[config.mk]
export PLATFORM = asap7
export DESIGN_NAME = eth_mac_gmii_tx_framer_flat
export DESIGN_NICKNAME = d
export VERILOG_FILES = /design/src/rtl/eth_mac_gmii_tx_framer_if.sv /design/src/rtl/eth_mac_gmii_tx_framer.sv /design/src/flat_wrapper.sv
export SDC_FILE = /design/constraint.sdc
export NUM_CORES = 1
export LEC_CHECK = 0
export ABC_AREA = 0
export BUFFER_PORTS_ARGS = -buffer_cell BUFx2_ASAP7_75t_R
export CAP_MARGIN = 20
export CORE_MARGIN = 1.5
export CORE_UTILIZATION = 45
export CORNER = TC
export CTS_BUF_LIST = BUFx2_ASAP7_75t_R BUFx4_ASAP7_75t_R BUFx8_ASAP7_75t_R
export DETAILED_ROUTE_END_ITERATION = 10
export GPL_ROUTABILITY_DRIVEN = 1
export HOLD_SLACK_MARGIN = 6.0
export PLACE_DENSITY = 0.65
export SLEW_MARGIN = 20
export SYNTH_ARGS = -nofsm -noshare
export SYNTH_HDL_FRONTEND = slang
export SYNTH_SLANG_ARGS = --single-unit
export TNS_END_PERCENT = 30
[constraint.sdc]
# times in ps, capacitances in fF
create_clock -name clk -period 510 [get_ports clk]
set_input_delay 25.5 -clock clk [delete_from_list [all_inputs] [get_ports clk]]
set_output_delay 25.5 -clock clk [all_outputs]
set_load 1 [all_outputs]
[src/rtl/eth_mac_gmii_tx_framer_if.sv]
`default_nettype none
// ============================================================================
// Module  : eth_mac_gmii_tx_framer_if
// Purpose : AXI-Stream style byte bus feeding the GMII transmit framer.
// Ports   : tdata  - payload byte          tvalid - source has a beat
//           tready - sink accepts the beat  tlast  - final beat of frame
//           tuser  - bad-frame mark (meaningful on the tlast beat only)
// Modports: master (source side), slave (framer side)
// Revision: 1.0 - initial release
// ============================================================================
interface eth_mac_gmii_tx_framer_if #(
  parameter int TDATA_WIDTH = 8,
  parameter int TUSER_WIDTH = 1
);
  logic [TDATA_WIDTH-1:0] tdata;
  logic                   tvalid;
  logic                   tready;
  logic                   tlast;
  logic [TUSER_WIDTH-1:0] tuser;

  modport master (output tdata, tvalid, tlast, tuser, input tready);
  modport slave  (input tdata, tvalid, tlast, tuser, output tready);
endinterface
`default_nettype wire

[src/rtl/eth_mac_gmii_tx_framer.sv]
`default_nettype none
// ============================================================================
// Module  : eth_mac_gmii_tx_framer
// Purpose : Turns an 8-bit Ethernet frame stream into a GMII transmit stream:
//           7x 0x55 preamble, 0xD5 SFD, frame, optional zero pad, CRC-32 FCS
//           (LSB byte first), then a forced inter-frame gap.
// Ports   : clk           - byte clock
//           reset         - asynchronous, active-high
//           tx_axis_if    - frame byte stream (slave modport)
//           gmii_txd      - transmit data (registered)
//           gmii_tx_en    - transmit enable (registered)
//           gmii_tx_er    - transmit error (registered)
//           busy          - frame in progress, including the gap
//           err_underflow - one-cycle pulse when the source starves mid-frame
// Config  : ETH_TX_PAD_EN - when defined, short frames are zero-padded up to
//           MIN_FRAME_LENGTH-4 bytes before the FCS.
// Revision: 1.0 - initial release
// ============================================================================
module eth_mac_gmii_tx_framer #(
  parameter int MIN_FRAME_LENGTH = 64,
  parameter int IFG_BYTES        = 12
) (
  input  logic                            clk,
  input  logic                            reset,
  eth_mac_gmii_tx_framer_if.slave         tx_axis_if,
  output logic [7:0]                      gmii_txd,
  output logic                            gmii_tx_en,
  output logic                            gmii_tx_er,
  output logic                            busy,
  output logic                            err_underflow
);

  // Output registers are loaded from the decode of the current state, so a
  // state's action appears on the wire one cycle later. The gap state
  // therefore runs one extra cycle to cover the last FCS byte still on the
  // wire, giving IFG_BYTES idle cycles plus the IDLE cycle between frames.
  localparam logic [15:0] c_ifg_last = 16'(IFG_BYTES);
`ifdef ETH_TX_PAD_EN
  localparam logic [15:0] c_pad_target = 16'(MIN_FRAME_LENGTH - 4);
`endif

  if (MIN_FRAME_LENGTH < 5 || IFG_BYTES < 1) begin : g_param_check
    $error("eth_mac_gmii_tx_framer: MIN_FRAME_LENGTH must be >= 5 and IFG_BYTES >= 1");
  end

  typedef enum logic [2:0] {
    S_IDLE      = 3'd0,
    S_PREAMBLE  = 3'd1,
    S_PAYLOAD   = 3'd2,
    S_FCS       = 3'd3,
    S_UNDERFLOW = 3'd4,
    S_DISCARD   = 3'd5,
    S_IFG       = 3'd6
`ifdef ETH_TX_PAD_EN
   ,S_PAD       = 3'd7
`endif
  } state_t;

  state_t      r_state, w_state;
  logic [15:0] r_cnt, w_cnt;       // frame bytes so far (data + pad), saturating
  logic [15:0] r_sub, w_sub;       // preamble / FCS / gap step counter
  logic [31:0] r_crc, w_crc;
  logic        r_bad, w_bad;       // tuser seen on the tlast beat
  logic [7:0]  r_txd, w_txd;
  logic        r_tx_en, w_tx_en;
  logic        r_tx_er, w_tx_er;
  logic        r_err_uf, w_err_uf;
  logic        w_tready;
  logic [15:0] w_cnt_inc;
  logic [7:0]  w_fcs;

  function automatic logic [31:0] crc_step(input logic [31:0] crc, input logic [7:0] d);
    logic [31:0] c;
    c = crc ^ {24'd0, d};
    for (int i = 0; i < 8; i++) begin
      c = c[0] ? ((c >> 1) ^ 32'hEDB88320) : (c >> 1);
    end
    return c;
  endfunction

  assign w_cnt_inc = (r_cnt == 16'hFFFF) ? r_cnt : r_cnt + 16'd1;

  always_comb begin
    w_fcs = 8'h00;
    case (r_sub[1:0])
      2'd0:    w_fcs = ~r_crc[7:0];
      2'd1:    w_fcs = ~r_crc[15:8];
      2'd2:    w_fcs = ~r_crc[23:16];
      default: w_fcs = ~r_crc[31:24];
    endcase
  end

  always_comb begin
    w_state  = r_state;
    w_cnt    = r_cnt;
    w_sub    = r_sub;
    w_crc    = r_crc;
    w_bad    = r_bad;
    w_txd    = 8'h00;
    w_tx_en  = 1'b0;
    w_tx_er  = 1'b0;
    w_err_uf = 1'b0;
    w_tready = 1'b0;
    case (r_state)
      S_IDLE: begin
        w_crc = 32'hFFFFFFFF;
        w_cnt = 16'd0;
        w_sub = 16'd0;
        w_bad = 1'b0;
        if (tx_axis_if.tvalid) begin
          // First preamble byte goes out straight away; the beat waits.
          w_state = S_PREAMBLE;
          w_txd   = 8'h55;
          w_tx_en = 1'b1;
        end
      end
      S_PREAMBLE: begin
        w_tx_en = 1'b1;
        w_sub   = r_sub + 16'd1;
        if (r_sub == 16'd6) begin
          w_txd   = 8'hD5;
          w_sub   = 16'd0;
          w_state = S_PAYLOAD;
        end else begin
          w_txd = 8'h55;
        end
      end
      S_PAYLOAD: begin
        w_tready = 1'b1;
        w_tx_en  = 1'b1;
        if (tx_axis_if.tvalid) begin
          w_txd = tx_axis_if.tdata;
          w_crc = crc_step(r_crc, tx_axis_if.tdata);
          w_cnt = w_cnt_inc;
          if (tx_axis_if.tlast) begin
            w_bad   = tx_axis_if.tuser[0];
            w_sub   = 16'd0;
            w_state = S_FCS;
`ifdef ETH_TX_PAD_EN
            if (w_cnt_inc < c_pad_target) w_state = S_PAD;
`endif
          end
        end else begin
          w_tx_er  = 1'b1;
          w_err_uf = 1'b1;
          w_state  = S_UNDERFLOW;
        end
      end
`ifdef ETH_TX_PAD_EN
      S_PAD: begin
        w_tx_en = 1'b1;
        w_crc   = crc_step(r_crc, 8'h00);
        w_cnt   = w_cnt_inc;
        if (w_cnt_inc >= c_pad_target) begin
          w_sub   = 16'd0;
          w_state = S_FCS;
        end
      end
`endif
      S_FCS: begin
        w_tx_en = 1'b1;
        w_tx_er = r_bad;
        w_txd   = w_fcs;
        w_sub   = r_sub + 16'd1;
        if (r_sub == 16'd3) begin
          w_sub   = 16'd0;
          w_state = S_IFG;
        end
      end
      S_UNDERFLOW, S_DISCARD: begin
        // Drop the rest of the starved frame; a tlast beat ends it.
        w_tready = 1'b1;
        w_sub    = 16'd0;
        if (tx_axis_if.tvalid && tx_axis_if.tlast) w_state = S_IFG;
        else                                       w_state = S_DISCARD;
      end
      S_IFG: begin
        w_sub = r_sub + 16'd1;
        if (r_sub == c_ifg_last) begin
          w_sub   = 16'd0;
          w_state = S_IDLE;
        end
      end
      default: w_state = S_IDLE;
    endcase
  end

  always_ff @(posedge clk or posedge reset) begin
    if (reset) begin
      r_state  <= S_IDLE;
      r_cnt    <= 16'd0;
      r_sub    <= 16'd0;
      r_crc    <= 32'hFFFFFFFF;
      r_bad    <= 1'b0;
      r_txd    <= 8'h00;
      r_tx_en  <= 1'b0;
      r_tx_er  <= 1'b0;
      r_err_uf <= 1'b0;
    end else begin
      r_state  <= w_state;
      r_cnt    <= w_cnt;
      r_sub    <= w_sub;
      r_crc    <= w_crc;
      r_bad    <= w_bad;
      r_txd    <= w_txd;
      r_tx_en  <= w_tx_en;
      r_tx_er  <= w_tx_er;
      r_err_uf <= w_err_uf;
    end
  end

  assign tx_axis_if.tready = w_tready;
  assign gmii_txd          = r_txd;
  assign gmii_tx_en        = r_tx_en;
  assign gmii_tx_er        = r_tx_er;
  assign err_underflow     = r_err_uf;
  assign busy              = (r_state != S_IDLE);

endmodule
`default_nettype wire

[src/flat_wrapper.sv]
// flat-port wrapper written by rule: the top's interface ports become plain ports
module eth_mac_gmii_tx_framer_flat 
#(
  parameter int MIN_FRAME_LENGTH = 64,
  parameter int IFG_BYTES        = 12
)
  (clk, reset, gmii_txd, gmii_tx_en, gmii_tx_er, busy, err_underflow, tx_axis_if_tdata, tx_axis_if_tvalid, tx_axis_if_tlast, tx_axis_if_tuser, tx_axis_if_tready);
  eth_mac_gmii_tx_framer_if #(.TDATA_WIDTH(8), .TUSER_WIDTH(1)) tx_axis_if_i ();
  input  logic clk;
  input  logic reset;
  output logic [7:0] gmii_txd;
  output logic gmii_tx_en;
  output logic gmii_tx_er;
  output logic busy;
  output logic err_underflow;
  input wire logic [$bits(tx_axis_if_i.tdata)-1:0] tx_axis_if_tdata;
  input wire logic [$bits(tx_axis_if_i.tvalid)-1:0] tx_axis_if_tvalid;
  input wire logic [$bits(tx_axis_if_i.tlast)-1:0] tx_axis_if_tlast;
  input wire logic [$bits(tx_axis_if_i.tuser)-1:0] tx_axis_if_tuser;
  output wire logic [$bits(tx_axis_if_i.tready)-1:0] tx_axis_if_tready;
  assign tx_axis_if_i.tdata = tx_axis_if_tdata;
  assign tx_axis_if_i.tvalid = tx_axis_if_tvalid;
  assign tx_axis_if_i.tlast = tx_axis_if_tlast;
  assign tx_axis_if_i.tuser = tx_axis_if_tuser;
  assign tx_axis_if_tready = tx_axis_if_i.tready;
  eth_mac_gmii_tx_framer #(.MIN_FRAME_LENGTH(MIN_FRAME_LENGTH), .IFG_BYTES(IFG_BYTES)) u_core (.clk(clk), .reset(reset), .tx_axis_if(tx_axis_if_i), .gmii_txd(gmii_txd), .gmii_tx_en(gmii_tx_en), .gmii_tx_er(gmii_tx_er), .busy(busy), .err_underflow(err_underflow));
endmodule
==> metrics list, run 1 <==
* Worst flop-to-flop path endpoint: u_core.r_sub[15]
* Total of buffers placed on input and output ports: 25
* Number of sinks handled by clock tree synthesis: 63
* Depth of the worst register-to-register path: 7
* Top library cells by usage in the layout, fill and taps aside: 63 x DFFASRHQNx1, 63 x TIEHIx1, 58 x XNOR2x2, 38 x INVx1, 36 x BUFx2
- Transition at the pin with the smallest max-transition slack: 240 ps
- Area overhead of the layout relative to synthesis: 13.3%
- Tightest Hold Check Type: in2reg
- Once detail routing completed, the nets flagged for antenna violations numbered 0.
- Summed over all failing endpoints, the final setup total negative slack is 0 ps.
* Slew Limit Headroom: 0.251
- Across the run, the number of max-cap violations was 0.
- At the worst endpoint, the arrival time is 414 ps.
* Worst-case vdd ir drop: 3960 µV
* Standard cell area after detailed placement: 66.0 µm²
- The worst path meets setup with 141 ps of slack.
* Critical Path Start: u_core.r_state[1]
- Setup repair after global routing left no endpoint under its margin.
- Cell Rows: 42
* Highest clock rate: 2710 MHz
- The final layout contains routed wiring with a total length of 1060 µm.
* Synthesized-area fraction occupied by and/or/nand/nor cells: 0.144
- Reg2reg start: u_core.r_state[1]
* Area fraction in compound gates after synthesis: 0.191
* Starting DRC count in detailed routing: 25
* Total power draw: 0.934 mW
* Post-synthesis share of cell area spent on full adders, half adders and majority gates: 0
- First-pass GRT wire length: 1750 µm
* Boundary pin count: 26
* Later-pin clock latency in the skew report: 63 ps
- Overall via count from detail_route: 3751
- Final Hold Violating Endpoints: 0
- Post-CTS timing repair inserted 0 buffers for setup.
- Vert. Die Dim: 14.6 µm
- Dividing the detail-routed wire length by the instance count gives 1.87 µm.
* Count of mapped cells out of synthesis: 388
* Flop and latch count out of synthesis: 63
- The finished cells cover 68.4 µm².
- Data required time of the critical path: 555 ps
- The first detailed-routing pass ran for 4 iterations.
- After the last flow step, the layout net total stands at 492.
* Initial cell density of the core: 0.460
- The critical path in this run is classified as reg2reg.
- Mean Syn Cell Area: 0.155 µm²
- In this run, distinct cell masters in the synthesized netlist total 33.
- Once the clock tree was built, the resizer swapped 0 gates to a different size.
- For the final database, setup skew stands at 3.46 ps.
- CP Launch Type: flip-flop
* Num CTS Buffers: 9
- Worst Setup End Kind: flip-flop
- The critical path contains buffers and inverters numbering 2 combined.
- Status: finished clean
- The die is 14.6 µm wide.
- Critical path's top delay family: simple AND/OR/NAND/NOR gates
- Worst hold endpoint: u_core.gmii_txd[6]
- The root buffer cell chosen for the clock tree is BUFx4.
- Entering global routing, the biggest net connects 42 pins.
* Fraction of synthesized cell area in xor and xnor cells: 0.210
* Gr usage total: 0.0646
- Final period utilization: 0.723
- After synthesis, the largest family of logic cells by area is XOR/XNOR gates.
- Using the TritonRoute via totals, the vias-per-cell ratio works out to 6.60.
- Die area: 212 µm²
* Startpoint of the lowest-slack hold path: tx_axis_if_tdata[6]
- The worst hold path was traced through 3 stages.
- Cell Area, Synth: 60.3 µm²
- Share of final-layout standard cells stronger than drive strength 1: 0.380
* Minimum period implied by the final worst setup slack: 369 ps
* CORE AREA: 131 µm²
- The congestion estimate from routability-driven global placement came to 0.520.
* Internal reg-to-reg setup slack: 141 ps
- CTS clk-pin slew, worst paths: 20 ps
- On the critical path, the stage with the largest delay is an instance of DFFASRHQNx1.
* Critical-path maximum fanout: 15
- The H-tree generated during clock tree synthesis spans 3 levels.
- Placed wire-length estimate after detailed placement: 777 µm
- In this design, the critical path's most frequently occurring cell is OR3x1.
- Vias in the first global route: 3516
* Reported leakage power: 47.9 nW
* Maximum cell stage delay along the critical path: 102 ps
* PD cells: 13700 mW/mm²
- For this run, the number of Yosys warnings is 1.
- Antenna fix cells: 0
- Worst setup timing slack at the placement stage: 144 ps
- Count of endpoints failing setup in the final report: 0
- CP cell instances: INVx1, BUFx3, OR3x1, AO21x1, NAND2x1, OR3x1, AND3x2
* Max clock buf depth: 2
* Number of design rule violations left after detail routing: 0
- TritonCTS built the clock tree.
- The number of max-slew violations in the final report was 0.
- For this run the aggregate overflow at the end of global routing stands at 0.
* Sequential-to-total area share from yosys stat: 0.396
where the power goes:
group          internal (mW)  leakage [nW]  switching (mW)
Clock                 0.0566          2.11          0.0538
Sequential             0.180          11.2          0.0459
Combinational          0.318          34.6           0.280
Total                  0.554          47.9           0.379
cell families after synthesis:
logic type,Yosys count
AOI/OAI and AO/OA,94
and+or+nand+nor,92
xor gates and xnor gates,78
DFF,63
buffers and inverters,60
other,1
per-layer routing:
layer	track usage	up-vias	wire (µm)
M7	0	-	0
M1	-	1409	-
M6	0	0	0
M4	0.0205	30	51
M5	0.0203	0	30
M2	0.145	2191	435
M3	0.130	121	543
repair_timing:
item,CTS,global route
endpoints found under the hold margin,5,1
hold buffers,8,1
endpoints found under the setup margin,0,0
cell usage after synthesis (all sizes together):
cell type / number / area [µm²]
AO21: 18 / 1.57
AND4: 6 / 0.612
AOI21: 2 / 0.233
OR5: 2 / 0.233
OAI21: 12 / 1.40
DFFASRHQN: 63 / 23.9
NAND2: 28 / 2.45
XOR2: 12 / 1.95
OA21: 9 / 0.919
AO211: 2 / 0.467
OA33: 1 / 0.146
AO22: 1 / 0.131
XNOR2: 66 / 10.7
AND3: 18 / 1.71
TIEHI: 1 / 0.0437
INV: 39 / 1.71
NOR2: 2 / 0.175
BUF: 21 / 1.81
OR2: 9 / 0.787
AOI22: 32 / 4.67
OR4: 1 / 0.102
OA211: 14 / 1.63
OR3: 12 / 1.06
AND2: 14 / 1.57
AO32: 3 / 0.350
per-stage QoR:
stage / hold WS, ps / util / instances
3_5_place_dp: 52.6 / 0.503 / 543
2_1_floorplan: 32.1 / - / 450
5_1_grt: 7.61 / 0.522 / 568
3_3_place_gp: 52.0 / 0.503 / 543
4_1_cts: 6.41 / 0.521 / 567
6_report: 11.4 / 0.522 / 568
sequential cells by signal (all words and copies together), names as in the netlist:
signal	flops
u_core.err_underflow	1
u_core.gmii_tx_en	1
u_core.gmii_tx_er	1
u_core.gmii_txd	8
u_core.r_bad	1
u_core.r_crc	32
u_core.r_state	3
u_core.r_sub	16
final cells by class:
class | instances | area (µm²)
fillers | 679 | 62.7
multi-input cells | 264 | 32.9
flip-flops and latches | 63 | 23.9
repair buffers | 39 | 2.92
tie cells | 63 | 2.76
well taps | 84 | 2.45
inverters | 39 | 1.72
clock buffers | 14 | 1.59
clock inverters | 2 | 0.160
worst register-to-register path: cells and delay by family (launching register included):
family	cells	stage delay (ps)
AO/OA/AOI/OAI	1	29
buffers and inverters	2	53
AND/OR/NAND/NOR	4	168
flip-flops	1	102
how the worst max path moves through the flow:
| stage | end | cells past startpoint |
|---|---|---|
| final | u_core.r_sub[15] | 7 |
| after global routing | u_core.r_sub[1] | 7 |
| after CTS | u_core.r_sub[3] | 7 |
| after detailed placement | u_core.r_sub[3] | 7 |
| after global placement | u_core.r_sub[10] | 7 |
| after floorplan | u_core.r_crc[0] | 1 |
Power figures use the tool's default switching activity.
==> run 2: changes to the inputs <==
- clock period: 510 -> 370 ps (I/O delays scaled with it)
==> run 2 against run 1 <==
Utilization grew 1.2 points; sequential share of layout area decreased by 0.79 points; via count rose by 2.3%; highest routed layer unchanged; final cell count is 3.2% higher; final area rose by 2.3%; global-route usage barely moved; non-clock buffer count up 18; critical path depth decreased by 1; combinational power rose by 44%; register-to-register slack worse by 110 ps; routed wire length grew 1.2%.
==> metrics list, run 2 (synthesis results as in run 1) <==
- More flip-flops sit in one register than any other, and that register is u_core.r_crc.
* Die Span X: 14.6 µm
- Setup violations remaining at the end of the flow were counted as 0.
* CTS clk-pin slew, worst paths: 22 ps
- CORE AREA: 131 µm²
- The tree is rooted in a BUFx4.
- CTS HTree Levels: 3
- The count of endpoints failing hold in the final timing report came to 0.
* Tightest Hold Check Type: in2reg
- Gr usage total: 0.0650
* Vias in the first global route: 3621
- Highest clock rate: 2940 MHz
- Boundary pin count: 26
- Buffering stage count on the worst path with inverters included: 0
- TritonCTS built the clock tree.
- The register with the most flip-flops in the layout has 32 of them.
* Share of final-layout standard cells stronger than drive strength 1: 0.402
- Max clock buf depth: 2
- Summing all placed instances gives a cell area of 66.8 µm².
- For this run, global-route usage on M2 was measured as 0.139.
* Number of filler cells placed in the layout: 711
- Die area: 212 µm²
* Count of buffers added by post-CTS timing repair for setup: 0
- On the final layout, the worst clock skew is 3.65 ps.
* Worst Setup End Kind: flip-flop
- Antenna fix cells: 0
- In this run the tightest slew margin relative to its limit is 0.555.
- Total power draw: 1.31 mW
* Total global routing overflow: 0
- Across the run, the number of max-cap violations was 0.
- Transition at the pin with the smallest max-transition slack: 142 ps
- Reported leakage power: 49.9 nW
- Later-pin clock latency in the skew report: 63 ps
- Initial cell density of the core: 0.460
- Setup repair after global routing left no endpoint under its margin.
- The slowest stage of the critical path belongs to the cell DFFASRHQNx1.
- The routed layout has 3838 vias.
- Drt pass-1 iters: 4
* Reg area: 23.9 µm²
- M2 is the most crowded layer.
- Compared with the post-synthesis result, the final layout area differs by 16.0%.
* Critical-path maximum fanout: 9
- The net count of the finished layout is 510.
- Of the total power, registers draw 0.227.
- Average wire per cell in the routed design: 1.83 µm
- Dividing the detail-routed via count by the number of cells gives 6.55.
* Switching Power: 0.534 mW
- The number of clock buffers added by TritonCTS is 9.
- Maximum cell stage delay along the critical path: 93 ps
* Number of sinks handled by clock tree synthesis: 63
- Entering global routing, the biggest net connects 30 pins.
- Worst-case vdd ir drop: 4920 µV
* Data required time of the critical path: 416 ps
- At the worst endpoint, the arrival time is 386 ps.
- Total internal power: 0.777 mW
- Input and output buffers added on the ports amount to 25.
- Clock share of power: 0.117
- The library cells used most frequently in the layout, excluding fill and tap cells, are 63 x DFFASRHQNx1, 63 x TIEHIx1, 58 x XNOR2x2, 44 x BUFx2, 38 x INVx1.
- Vert. Die Dim: 14.6 µm
- Once detail routing completed, the nets flagged for antenna violations numbered 0.
- After detailed routing, the number of remaining DRC violations is 0.
* Multi-input logic area: 32.9 µm²
* Post-layout utilization of the core: 0.534
- Status: finished clean
- M4 GRT Util: 0.0225
* Minimum period implied by the final worst setup slack: 340 ps
- First-pass GRT wire length: 1750 µm
- After routing the design area is 69.9 µm².
* Final weighted congestion of routability-driven global placement: 0.524
* Critical path's top delay family: simple AND/OR/NAND/NOR gates
- Final period utilization: 0.920
- Total routed wirelength: 1070 µm
- The detailed router finished its first iteration with 58 violations.
* Final count of pins violating max slew: 0
* M3 Resource Use GR: 0.137
- Comb power frac: 0.655
- Switching Share: 0.407
* Placed wire-length estimate after detailed placement: 798 µm
- STA classifies the critical path startpoint as a flip-flop.
- Setup Crit Path Kind: reg2reg
- For the final routed database, the setup TNS stands at 0 ps.
- Traced cell by cell, the critical path runs through AND2x4, AO21x1, AO21x1, OR5x1, XOR2x2, AND2x4.
- PD cells: 18700 mW/mm²
- Cell Rows: 42
## run 2: cell types whose count changed in the layout (fill, tap and decap cells not counted), sizes merged
| cell | previous run | this run |
|---|---|---|
| BUF | 53 | 69 |
| INV | 41 | 43 |
## run 2: worst min-delay path: cells and delay by family
kind                   cells  cell delay (ps)
AO/OA/AOI/OAI              2               27
buffers and inverters      3               43
## run 2: metal layers
layer,wire (µm),part of all wire
M7,0,0
M6,0,0
M5,27,0.025
M4,72,0.067
M3,564,0.53
M2,409,0.38
## run 2: stage by stage
step	hold WS (ps)	std cells	setup WS, ps
finish	8.62	586	29.6
global route	7.20	586	18.6
floorplan	25.1	450	56.6
detailed placement	45.1	551	33.7
CTS	6.87	583	32.2
global placement	45.0	551	44.1
## run 2: timing repair
| item | 4_1_cts | 5_1_grt |
|---|---|---|
| endpoints found under the hold margin | 38 | 3 |
| endpoints found under the setup margin | 0 | 0 |
| hold buffers | 16 | 3 |
| gates resized for setup | 0 | 0 |
## run 2: final timing paths
path | start | endpoint | slack [ps] | cells after the start
worst max-delay path | u_core.r_state[2] | u_core.r_sub[6] | 30 | 6
worst min-delay path | tx_axis_if_tdata[7] | u_core.gmii_txd[7] | 9 | 5
worst max register to register | u_core.r_state[2] | u_core.r_sub[6] | 30 | 6
worst min register to register | u_core.r_crc[23] | u_core.r_crc[23] | 57 | 1
max in group asynchronous | reset | u_core.r_crc[28] | 231 | 5
min in group asynchronous | reset | u_core.gmii_txd[5] | 12 | 4
## run 2: power by group through the flow
stage,Sequential (mW),Combinational [mW],Clock [mW]
CTS,0.298,0.862,0.156
floorplan,0.294,0.785,0
global route,0.302,0.897,0.163
detailed placement,0.304,0.855,0
finish,0.298,0.858,0.154
global placement,0.303,0.853,0
## run 2: final cells by class
cell class / count / share of cell area
multi-input cells: 264 / 0.470
clock buffers: 12 / 0.0206
well taps: 84 / 0.0350
tie cells: 63 / 0.0394
inverters: 39 / 0.0246
repair buffers: 57 / 0.0638
clock inverters: 4 / 0.00479
flip-flops and latches: 63 / 0.341
==> run 3: changes to the inputs <==
- CELL_PAD_IN_SITES_DETAIL_PLACEMENT: unset -> 0
- CELL_PAD_IN_SITES_GLOBAL_PLACEMENT: unset -> 1
- PLACE_DENSITY: 0.65 -> 0.75
- SETUP_SLACK_MARGIN: unset -> 50.0
==> run 3 against run 2 <==
Die area did not move; count of clock-buffer cells in the layout rose by 1; sequential share of layout area did not move; clock power fell by 7%; critical endpoint is now u_core.r_sub[14]; highest routed layer unchanged.
==> metrics list, run 3 (synthesis results as in run 1) <==
- Final Hold Violating Endpoints: 0
* M2 WL: 442 µm
- The congestion estimate from routability-driven global placement came to 0.500.
- Using the TritonRoute via totals, the vias-per-cell ratio works out to 6.67.
- The path class of the tightest hold or removal check is in2reg.
* Boundary pin count: 26
- For the worst setup path, the data arrival time is 364 ps.
- The floorplan has 42 rows.
- STA classifies the critical path startpoint as a flip-flop.
- Average wire per cell in the routed design: 1.95 µm
* Overall via count from detail_route: 3911
* Final Net Count: 510
- The H-tree was split into 3 levels.
- For the final routed database, the setup TNS stands at 0 ps.
- Share of final-layout standard cells stronger than drive strength 1: 0.404
* Die Span X: 14.6 µm
- The placed instances occupy a cell area of 66.6 µm².
* Placed wire-length estimate after detailed placement: 799 µm
- After clock tree synthesis, the clock-pin slew on the worst setup and hold paths is 21 ps.
- After detailed routing, the number of remaining DRC violations is 0.
* Highest clock rate: 3140 MHz
- Area overhead of the layout relative to synthesis: 16.0%
- Summed over all layers, the global routing overflow is 0.
- Ranked by flip-flop count, first place goes to u_core.r_crc.
* Worst-case vdd ir drop: 4330 µV
- For this design, the sink count on the clock tree is 63.
* Max Cap Violations: 0
* Max clock buf depth: 2
- Routed M3 length: 604 µm
- Post-route insts no fill: 586
* Routed wl M4: 64 µm
* Data required time of the critical path: 415 ps
- After filler insertion, the fill cell instance count of the layout stands at 699.
- The library cells used most frequently in the layout, excluding fill and tap cells, are 63 x DFFASRHQNx1, 63 x TIEHIx1, 58 x XNOR2x2, 40 x BUFx2, 38 x INVx1.
- TritonCTS built the clock tree.
- Largest register FFs: 32
- Dividing total power by cell area gives a power density of 18900 mW/mm².
- Final period utilization: 0.860
- On the final layout, the worst clock skew is 4.48 ps.
* Status: finished clean
- Slew Limit Headroom: 0.584
- Measured along the y axis, the die boundary spans 14.6 µm.
* Drt pass-1 iters: 3
- Die area: 212 µm²
* Final count of pins violating max slew: 0
* Initial cell density of the core: 0.460
* Transition at the pin with the smallest max-transition slack: 133 ps
* Root buffer selected by CTS: BUFx4
* Final hold slack: 7.63 ps
- During placement, the flow inserted port buffers numbering 25.
- The first global-routing pass estimated 1860 µm of wire.
* Minimum period implied by the final worst setup slack: 318 ps
- The number of global-route vias before repair came to 3724.
- Pin count of the biggest net entering global routing: 64
- Worst setup timing slack at the placement stage: 40.4 ps
* Multi-input logic area: 32.9 µm²
- The region available for standard cell placement spans 131 µm².
- For the worst-skew pair, the clock arrives at the later sink with an insertion delay of 63 ps.
- For this block, the initial DRC count from the detailed router was 48.
- Gr usage total: 0.0689
- Once layout is done, the placed cells without fillers occupy 69.9 µm².
- Setup violations remaining at the end of the flow were counted as 0.
* Placed cell count: 548
* Worst Setup End Kind: flip-flop
- Critical-path maximum fanout: 6
- After layout, the worst setup slack is 51.8 ps.
* Reg area: 23.9 µm²
- In this run, CTS created clock tree buffers numbering 9.
* Total routed wirelength: 1150 µm
- Setup Crit Path Kind: reg2reg
* Total power draw: 1.32 mW
* Antenna fix cells: 0
- Reported leakage power: 49.9 nW
* Post-layout utilization of the core: 0.534
- Antenna-violating nets left: 0
- Unrepaired setup endpoints after global routing: yes
## run 3: cell types whose count changed in the layout (fill, tap and decap cells not counted), sizes merged
cell,delta
BUF,+1
INV,-1
## run 3: power breakdown
group / internal [mW] / total (mW) / switching, mW
combinational: 0.465 / 0.883 / 0.418
clock: 0.0693 / 0.143 / 0.0738
sequential: 0.248 / 0.295 / 0.0469
## run 3: worst paths after layout
path | slack [ps] | from | depth (start not counted) | to
worst max-delay path | 52 | u_core.r_sub[3] | 6 | u_core.r_sub[14]
worst min-delay path | 8 | tx_axis_if_tvalid | 4 | u_core.r_state[1]
worst max register to register | 52 | u_core.r_sub[3] | 6 | u_core.r_sub[14]
worst min register to register | 57 | u_core.r_crc[16] | 1 | u_core.r_crc[16]
max in group asynchronous | 290 | reset | 4 | u_core.r_crc[4]
min in group asynchronous | 8 | reset | 4 | u_core.gmii_txd[5]
## run 3: layer usage
layer / vias to the layer above / global-route usage / part of all wire
M1: 1448 / - / -
M4: 31 / 0.0154 / 0.056
M7: - / 0 / 0
M5: 0 / 0.0239 / 0.030
M3: 172 / 0.144 / 0.53
M6: 0 / 0 / 0
M2: 2260 / 0.152 / 0.39
## run 3: repair_timing
item                                    CTS  global route
hold endpoints to repair                 40             0
setup buffers                             5             4
hold buffers                             13             0
pin swaps                                 1             0
endpoints found under the setup margin   14             3
resized for setup                         1             0
## run 3: worst max-delay path, stage by stage (launching register included)
cell	delay [ps]
DFFASRHQNx1	82
OR5x1	59
OR2x2	29
AO211x2	30
OR3x1	42
XOR2x2	40
AND2x4	18
## run 3: final cells by class
type	instances	share of cell area
Tie cell	63	0.0394
Inverter	39	0.0246
Tap cell	84	0.0350
Timing Repair Buffer	57	0.0659
Clock buffer	13	0.0202
Sequential cell	63	0.341
Multi-Input combinational cell	264	0.471
Clock inverter	3	0.00292
